--- config.mk ---
export PLATFORM = ihp-sg13g2
export DESIGN_NAME = cp0_ctrl
export DESIGN_NICKNAME = d
export VERILOG_FILES = /design/src/rtl/cp0_ctrl.sv
export SDC_FILE = /design/constraint.sdc
export NUM_CORES = 1
export LEC_CHECK = 0
export BUFFER_PORTS_ARGS = -buffer_cell sg13g2_buf_2
export CAP_MARGIN = 15
export CORE_MARGIN = 25
export CORE_UTILIZATION = 40
export CTS_CLUSTER_SIZE = 4
export DETAILED_ROUTE_END_ITERATION = 7
export GPL_TIMING_DRIVEN = 0
export PLACE_DENSITY = 0.67
export SLEW_MARGIN = 20
export SYNTH_ARGS = -nofsm -noshare
export SYNTH_HDL_FRONTEND = slang
export SYNTH_SLANG_ARGS = --single-unit
--- constraint.sdc ---
create_clock -name clk -period 1.9 [get_ports clk]
set_input_delay 0.19 -clock clk [delete_from_list [all_inputs] [get_ports clk]]
set_output_delay 0.19 -clock clk [all_outputs]
set_load 0.02 [all_outputs]
--- src/rtl/cp0_ctrl.sv ---
// MIPS CP0 register block: SR, Cause, EPC, PRID with mfc0/mtc0 port and interrupt request.
// Optional CP0_IP_LIVE_EN: IntReq samples live HWInt instead of registered Cause.IP.
module cp0_ctrl #(
  parameter logic [29:0] EPC_INIT = 30'h0000_0000,
  parameter logic [31:0] PRID     = 32'h0000_CD01
) (
  input  logic        clk,
  input  logic        reset,
  input  logic [29:0] PC,
  input  logic [31:0] Din,
  input  logic [5:0]  HWInt,
  input  logic [1:0]  Sel,
  input  logic        Wen,
  input  logic        EXLSet,
  input  logic        EXLClr,
  output logic        IntReq,
  output logic [29:0] EPC,
  output logic [31:0] DOut
);

  localparam logic [31:0] SR_RESET = 32'h0000_0001;

  logic [31:0] sr_q, sr_d;
  logic [5:0]  ip_q, ip_d;
  logic [29:0] epc_q, epc_d;
  logic [5:0]  ip_src;

  always_comb begin
    sr_d  = sr_q;
    epc_d = epc_q;
    ip_d  = HWInt;
    if (Wen && Sel == 2'd0) sr_d = Din;
    if (Wen && Sel == 2'd2) epc_d = Din[31:2];
    // Exception entry/return take priority over mtc0 only on EXL and EPC
    if (EXLSet) begin
      sr_d[1] = 1'b1;
      epc_d   = PC;
    end else if (EXLClr) begin
      sr_d[1] = 1'b0;
    end
  end

  always_ff @(posedge clk or posedge reset) begin
    if (reset) begin
      sr_q  <= SR_RESET;
      ip_q  <= '0;
      epc_q <= EPC_INIT;
    end else begin
      sr_q  <= sr_d;
      ip_q  <= ip_d;
      epc_q <= epc_d;
    end
  end

`ifdef CP0_IP_LIVE_EN
  assign ip_src = HWInt;
`else
  assign ip_src = ip_q;
`endif

  assign IntReq = (|(ip_src & sr_q[15:10])) & sr_q[0] & ~sr_q[1];
  assign EPC    = epc_q;

  always_comb begin
    DOut = '0;
    unique case (Sel)
      2'd0: DOut = sr_q;
      2'd1: DOut = {16'b0, ip_q, 10'b0};
      2'd2: DOut = {epc_q, 2'b00};
      2'd3: DOut = PRID;
      default: DOut = '0;
    endcase
  end

endmodule

==> results.cfg, run 1 <==
[outcome]
status = finished, violations left
violations = max-fanout violations

[yosys]
yosysSeqAreaShare_pct = 53.4
synth_nets = 371
synth_area_leader_cell = dfrbpq_1
ys.warnings.count = 1
synth_area_um2 = 6230
synth_area_per_cell_um2 = 21.1
ys.flop_type = dfrbpq_1
ys_ff_latch = 68
ys_types = 21
yosysTopAreaCellShare_pct = 53.4
postSynthCellCount = 296
synth_area_leaders = dfrbpq_1 53%, mux2_1 26%, a21oi_1 4.2%, nand2b_1 3.5%, nand2_1 3.1%

[flow_run]
max_cap_viol_count = 0

[timing]
rsz0062_at_grt = no
worst_pin_slew_ns = 0.299
setup_viol_count_final = 0
finalCriticalPeriod_ns = 1.43
drv_fanout = 1
fin_hold_ws_ns = 0.0458
slew_violations = 0
fmax_ghz = 0.701
finClkSkew_ns = 0
fin_setup_tns_ns = 0
hold_viol = 0
slew_headroom_pct = 88.1
setup_ws_ns = 0.473
fin_crit_sh_pct = 75.1

[routing]
dr.pass1.iters = 4
routedWlPerCell_um = 34.9
vias = 2850
first_iter_violations = 126
routed_wl_um = 17300
drt-vias-per-instance = 5.73
ant_nets = 0
drc = 0

[floorplanning]
taps = 0
row_count = 32
ios = 138
initial_core_util_pct = 41.5
die-area_um2 = 30600
fp.dieW_um = 175
die_h_um = 175
core_area_um2 = 15000

[layout]
diodes = 0
fin_nets = 562
final_cell_mix = 136 x buf_2, 91 x mux2_1, 68 x dfrbpq_1
drive_gt1_share_pct = 32.8
layout_commonest_cell = buf_2
postLayoutCoreUtil_pct = 54.8
fillerInstances = 833
syn_to_final_growth_pct = 32.2

[global_route]
grt.total_usage_pct = 7.66
antenna_found_initial = 0
grt_overflow = 0
grt_max_degree = 17
grt_pass1_wl_um = 25100
grt_pass1_vias = 3126

[worst_setup_path]
rrSetupSlack_ns = 1.34
worstRegToRegCells = 2
critPathMaxFanout = 8
reg2reg_from = EPC[21]$_DFFE_PP0P_
cp.arrival_ns = 1.24
critical_path_required_ns = 1.71
r2r-end = EPC[21]$_DFFE_PP0P_
crit_type = primary input to output pin
end_kind = output pin
crit_path_start_kind = primary input

[cts]
clkLatencyLatePin_ns = 0.33
cts_resized = 0
cts_inserted_buffers = 17
max-clock-path-buffers = 2
tritoncts = built
htreeDepth = 4
cts.clk_slew.worst_paths_ns = 0.03
cts.sinks = 68
cts_root_buffer = buf_4

[placement]
io_buffers = 136
dpl_worst_slack_ns = 0.415
gp_congestion = 0.563
place_hpwl_um = 14100

[worst_hold_path]
whs_path_depth = 2
worstHoldPathType = primary input to flop
min_to = EPC[16]$_DFFE_PP0P_
min_from = PC[16]

[power]
p_leak_nw = 485
vdd_drop_max_mv = 11.9
powerDensity_nw_per_um2 = 476
p_total_mw = 3.92
[area by class of cell]
class | instances | area (µm²) | area share, %
Clock inverter | 12 | 65.3 | 0.793
Multi-Input combinational cell | 199 | 2610 | 31.7
Buffer | 20 | 240 | 2.91
Sequential cell | 68 | 3330 | 40.4
Clock buffer | 17 | 392 | 4.76
Inverter | 9 | 49.0 | 0.594
Timing Repair Buffer | 172 | 1550 | 18.8
[through the flow]
| stage | instances | area, µm² |
|---|---|---|
| after detailed placement | 462 | 7690 |
| after CTS | 497 | 8240 |
| after global placement | 432 | 7470 |
| after floorplan | 296 | 6230 |
| after global routing | 497 | 8240 |
| final | 497 | 8240 |
[cell families after synthesis]
kind of cell | after synthesis | synth area share [%]
AO/OA/AOI/OAI | 41 | 6.28
buffers and inverters | 29 | 4.63
multiplexers | 91 | 26.5
flip-flops | 68 | 53.4
AND/OR/NAND/NOR | 67 | 9.17
[state kept, by name (all words and copies together) (netlist names)]
name  flops
sr_q     32
EPC      30
ip_q      6
[power breakdown]
group	internal, mW	switching [mW]	total, mW
Combinational	0.325	0.289	0.613
Sequential	2.15	0.0808	2.23
Clock	0.653	0.431	1.08
[how the worst max path moves through the flow]
stage                 from            endpoint  slack, ns
floorplan            reset  EPC[0]$_DFFE_PP0P_       0.31
global placement     reset   ip_q[4]$_DFF_PP0_      -0.25
detailed placement  Sel[0]             DOut[9]       0.41
CTS                 Sel[0]             DOut[9]       0.41
global route        Sel[0]            DOut[19]       0.32
finish              Sel[0]             DOut[9]       0.47
[synth_stat cells (2+ instances only)]
| master | count |
|---|---|
| a21o_1 | 2 |
| a22oi_1 | 7 |
| nand2b_1 | 24 |
| mux2_1 | 91 |
| nor2b_1 | 7 |
| o21ai_1 | 3 |
| dfrbpq_1 | 68 |
| buf_1 | 12 |
| nand2_1 | 27 |
| inv_1 | 9 |
| buf_4 | 4 |
| buf_8 | 4 |
| a21oi_1 | 29 |
| nor3_1 | 2 |
[critical path, stage by stage]
cell	delay [ns]
buf_2	0.08
buf_1	0.12
buf_1	0.24
buf_1	0.19
buf_1	0.23
a21oi_1	0.07
buf_2	0.11
[metal layers]
layer,vias to the layer above,routed length (µm),part of all wire [%],global-route usage (%)
Metal1,1479,-,-,-
Metal2,1337,8930,51,18.4
Metal3,34,8200,47,12.8
Metal4,0,213,1.2,0
Metal5,-,0,0,0
[repair_timing]
item / in CTS / in global routing
hold endpoints to repair: 6 / 0
hold buffers: 6 / 0
endpoints found under the setup margin: 0 / 0
setup buffers: 0 / 0
No activity file was read; power rests on OpenSTA's default activity.
==> run 2, diff against run 1 <==
- PLACE_DENSITY: 0.67 -> 0.69
- clock period: 1.9 -> 1.22 ns (I/O delays scaled with it)
==> run 2 against run 1 <==
  * The flow still finishes with violations (max-fanout violations)
  * Sequential share of layout area down 4.5 points
  * Final cell count grew 12%
  * Clock skew did not move
  * Critical endpoint is now DOut[23]
  * Highest routed layer unchanged
==> results.cfg, run 2 (synthesis gave the netlist of run 1 again) <==
[timing]
fin_hold_ws_ns = 0.0440
slew_violations = 0
finClkSkew_ns = 0
fin_crit_sh_pct = 91.5
fmax_ghz = 0.896
hold_viol = 0
drv_fanout = 1
setup_viol_count_final = 0
fin_setup_tns_ns = 0
finalCriticalPeriod_ns = 1.12
rsz0062_at_grt = no
worst_pin_slew_ns = 0.298
slew_headroom_pct = 88.1

[cts]
cts_root_buffer = buf_4
htreeDepth = 4
cts.sinks = 68
cts_inserted_buffers = 17
cts.clk_slew.worst_paths_ns = 0.03
max-clock-path-buffers = 2
clkLatencyLatePin_ns = 0.33
tritoncts = built

[global_route]
use_metal4_pct = 0
grt-busiest-layer = Metal2
grt.total_usage_pct = 7.91
grt_max_degree = 17
metal2_usage_pct = 19.0
grt_pass1_vias = 3411
grt_overflow = 0
grtUsagemetal3_pct = 13.1
grt_pass1_wl_um = 26400
antenna_found_initial = 0

[floorplanning]
die_h_um = 175
die-area_um2 = 30600
initial_core_util_pct = 41.5
core_area_um2 = 15000
ios = 138
taps = 0
fp.dieW_um = 175
row_count = 32

[placement]
dp_cells = 462
gp_congestion = 0.557
io_buffers = 136
place_hpwl_um = 13900

[layout]
layout.cells.non_filler = 559
drive_gt1_share_pct = 30.6
fin_nets = 624
final_cell_mix = 142 x buf_2, 91 x mux2_1, 68 x dfrbpq_1, 68 x dlygate4sd3_1, 35 x buf_1
layout_commonest_cell = buf_2
top_register = sr_q
fillerInstances = 754
largest_reg_flops = 32
diodes = 0
syn_to_final_growth_pct = 48.7
postLayoutCoreUtil_pct = 61.7

[outcome]
status = finished, violations left
violations = max-fanout violations

[power]
p_leak_nw = 443
p_total_mw = 6.24
vdd_drop_max_mv = 12.2
powerDensity_nw_per_um2 = 673

[routing]
drt-vias-per-instance = 5.51
routedWlPerCell_um = 32.7
wl_metal2_um = 9720
dr.pass1.iters = 4
wl_metal3_um = 8220
vias = 3082
wl_metal4_um = 318
routed_wl_um = 18300
ant_nets = 0
first_iter_violations = 137
drc = 0

[worst_setup_path]
critPathMaxFanout = 8
crit_type = primary input to output pin
end_kind = output pin
critical_path_required_ns = 1.10
crit_path_start_kind = primary input
cp.arrival_ns = 0.99

[flow_run]
max_cap_viol_count = 0

[worst_hold_path]
worstHoldPathType = primary input to flop
[run 2: changes by cell type in the layout (fill, tap and decap cells not counted)]
cell and delta:
dlygate4sd3_1 +62, buf_1 -7, buf_2 +6, buf_4 +1, inv_1 -1, inv_2 +1
[run 2: what timing repair did]
item,CTS,global route
setup buffers,0,0
hold endpoints to repair,66,2
gates resized for setup,4,4
hold buffers,66,2
setup endpoints to repair,17,14
gates cloned,0,0
[run 2: critical path, cell delays in order]
cell and delay [ns]:
buf_2 0.08, buf_1 0.13, buf_2 0.16, buf_1 0.14
buf_2 0.17, a21oi_1 0.07, buf_2 0.12
[run 2: metal layers]
layer   vias up  part of all wire [%]
Metal3       49                    45
Metal4        0                   1.7
Metal5        -                     0
Metal1     1603                     -
Metal2     1430                    53
[run 2: final timing paths]
kind / start / to / slack [ns] / cells after the start
max in group asynchronous: reset / EPC[1]$_DFFE_PP0P_ / 0.47 / 5
min in group asynchronous: reset / sr_q[8]$_DFFE_PP0P_ / 0.18 / 3
setup reg to reg: EPC[2]$_DFFE_PP0P_ / EPC[2]$_DFFE_PP0P_ / 0.64 / 2
hold / removal: Wen / sr_q[1]$_DFFE_PP0P_ / 0.04 / 3
hold reg to reg: sr_q[30]$_DFFE_PP0P_ / sr_q[30]$_DFFE_PP0P_ / 0.32 / 1
setup / recovery: Sel[0] / DOut[23] / 0.10 / 7
[run 2: layout make-up]
type                            count  area, µm²  share of cell area [%]
Sequential cell                    68       3330                    35.9
Multi-Input combinational cell    199       2610                    28.2
Timing Repair Buffer              234       2580                    27.8
Clock buffer                       17        392                    4.23
Buffer                             20        240                    2.58
Clock inverter                     12       65.3                   0.704
Inverter                            9       50.8                   0.548
[run 2: where the power goes]
part / total, mW / internal [mW] / switching [mW]
logic: 1.09 / 0.615 / 0.472
registers: 3.47 / 3.34 / 0.128
clock network: 1.68 / 1.02 / 0.666
[run 2: metrics by stage]
stage          area, µm²  worst slack [ns]
2_1_floorplan       6240             0.301
3_3_place_gp        7470           -0.0322
3_5_place_dp        7690            -0.126
4_1_cts             9230            0.0288
5_1_grt             9270            0.0180
6_report            9270             0.104
==> run 3, diff against run 2 <==
- REMOVE_ABC_BUFFERS: not set -> 1
- SLEW_MARGIN: 20 -> not set
==> run 3 against run 2 <==
  * The flow still finishes with violations (max-fanout violations)
  * Clock-buffer cell count did not move
  * Setup slack worse by 0.020 ns
  * Sequential cell count unchanged
  * Critical path type is now primary input to flop
  * Largest cell class unchanged
  * Largest power group unchanged
==> results.cfg, run 3 (synthesis gave the netlist of run 1 again) <==
[layout]
top_register = sr_q
diodes = 0
drive_gt1_share_pct = 30.5
fillerInstances = 758
layout_commonest_cell = buf_2
fin_nets = 612
multiInputGateArea_um2 = 2610
layout.cells.non_filler = 547
syn_to_final_growth_pct = 45.9
seq_area_um2 = 3330
final_cell_mix = 144 x buf_2, 91 x mux2_1, 68 x dfrbpq_1
largest_reg_flops = 32

[routing]
routedWlPerCell_um = 32.3
drc = 0
dr.pass1.iters = 4
ant_nets = 0
drt-vias-per-instance = 5.61
vias = 3066
routed_wl_um = 17700
first_iter_violations = 133

[placement]
io_buffers = 137
dpl_worst_slack_ns = -0.787
dp_cells = 453
place_hpwl_um = 12900
gp_congestion = 0.560

[floorplanning]
taps = 0
ios = 138
die_h_um = 175
fp.dieW_um = 175
initial_core_util_pct = 41.5
die-area_um2 = 30600
core_area_um2 = 15000
row_count = 32

[timing]
setup_ws_ns = 0.0841
finClkSkew_ns = 0
fin_crit_sh_pct = 93.1
slew_violations = 0
fmax_ghz = 0.880
fin_setup_tns_ns = 0
slew_headroom_pct = 86.8
hold_viol = 0
setup_viol_count_final = 0
drv_fanout = 1
rsz0062_at_grt = no
finalCriticalPeriod_ns = 1.14
worst_pin_slew_ns = 0.331

[worst_setup_path]
reg2reg_from = EPC[4]$_DFFE_PP0P_
crit_path_start_kind = primary input
crit_type = primary input to flop
critical_path_required_ns = 1.43
cp.arrival_ns = 1.35
rrSetupSlack_ns = 0.65
r2r-end = EPC[4]$_DFFE_PP0P_
end_kind = flop
critPathMaxFanout = 8
worstRegToRegCells = 2

[power]
powerDensity_nw_per_um2 = 683
vdd_drop_max_mv = 12.8
p_leak_nw = 455

[cts]
cts.clk_slew.worst_paths_ns = 0.03
cts_inserted_buffers = 17
clkLatencyLatePin_ns = 0.33
max-clock-path-buffers = 2
tritoncts = built
postCtsSetupBuffers = 0
htreeDepth = 4
cts_root_buffer = buf_4
cts.sinks = 68

[worst_hold_path]
min_to = sr_q[0]$_DFFE_PP1P_
whs_path_depth = 3
worstHoldPathType = primary input to flop
min_from = Din[0]

[global_route]
grt_pass1_wl_um = 26100
grt.total_usage_pct = 7.78
grt_max_degree = 17
metal2_usage_pct = 20.1
antenna_found_initial = 0
grt-busiest-layer = Metal2
use_metal4_pct = 0.116
grt_pass1_vias = 3343
grtUsagemetal3_pct = 11.8
grt_overflow = 0

[outcome]
status = finished, violations left
violations = max-fanout violations

[flow_run]
max_cap_viol_count = 0
run 3: changes by cell type in the layout (fill, tap and decap cells not counted):
cell           delta
dlygate4sd3_1     -2
buf_4             -1
buf_1             -7
inv_2             -1
inv_1             +1
buf_2             +2
buf_8             -4
run 3: per-stage QoR:
stage	total power [mW]	hold slack, ns	util (%)	area, µm²
6_report	6.22	0.0109	60.5	9100
5_1_grt	6.48	0.00453	60.5	9100
4_1_cts	6.25	0.00400	60.1	9040
3_5_place_dp	4.42	0.213	50.1	7530
3_3_place_gp	4.39	0.214	48.1	7240
2_1_floorplan	4.01	0.154	-	5990
run 3: layout make-up:
cell class	instances	share of cell area (%)
inverter	9	0.538
clock inverter	12	0.718
sequential	68	36.6
timing repair buffer	242	29.1
clock buffer	17	4.31
multi-input combinational	199	28.7
run 3: worst max-delay path, cell delays in order:
cell and delay, ns:
buf_2 0.07, buf_1 0.11, buf_2 0.16, nand3b_1 0.07, buf_1 0.16, buf_4 0.19
buf_4 0.16, mux2_1 0.18, mux2_1 0.12
run 3: layer usage:
| layer | up-vias | routed length (µm) |
|---|---|---|
| Metal2 | 1446 | 9920 |
| Metal5 | - | 0 |
| Metal3 | 43 | 7490 |
| Metal4 | 0 | 263 |
| Metal1 | 1577 | - |
run 3: what timing repair did:
action                                  in CTS  in global routing
hold buffers                                64                  2
resized for setup                            8                  7
endpoints found under the hold margin       64                  2
endpoints found under the setup margin      51                 25
run 3: power breakdown:
part / switching [mW] / internal [mW] / total [mW]
registers: 0.123 / 3.34 / 3.46
logic: 0.468 / 0.598 / 1.07
clock network: 0.670 / 1.02 / 1.69
total: 1.26 / 4.96 / 6.22
run 3: worst max-delay path by stage:
stage | start | endpoint | slack, ns
2_1_floorplan | Sel[0] | EPC[0]$_DFFE_PP0P_ | -0.41
3_3_place_gp | Sel[1] | EPC[5]$_DFFE_PP0P_ | -1.77
3_5_place_dp | Sel[0] | EPC[4]$_DFFE_PP0P_ | -0.79
4_1_cts | Sel[1] | EPC[4]$_DFFE_PP0P_ | 0.03
5_1_grt | Sel[1] | DOut[17] | 0.01
6_report | Sel[1] | EPC[4]$_DFFE_PP0P_ | 0.08
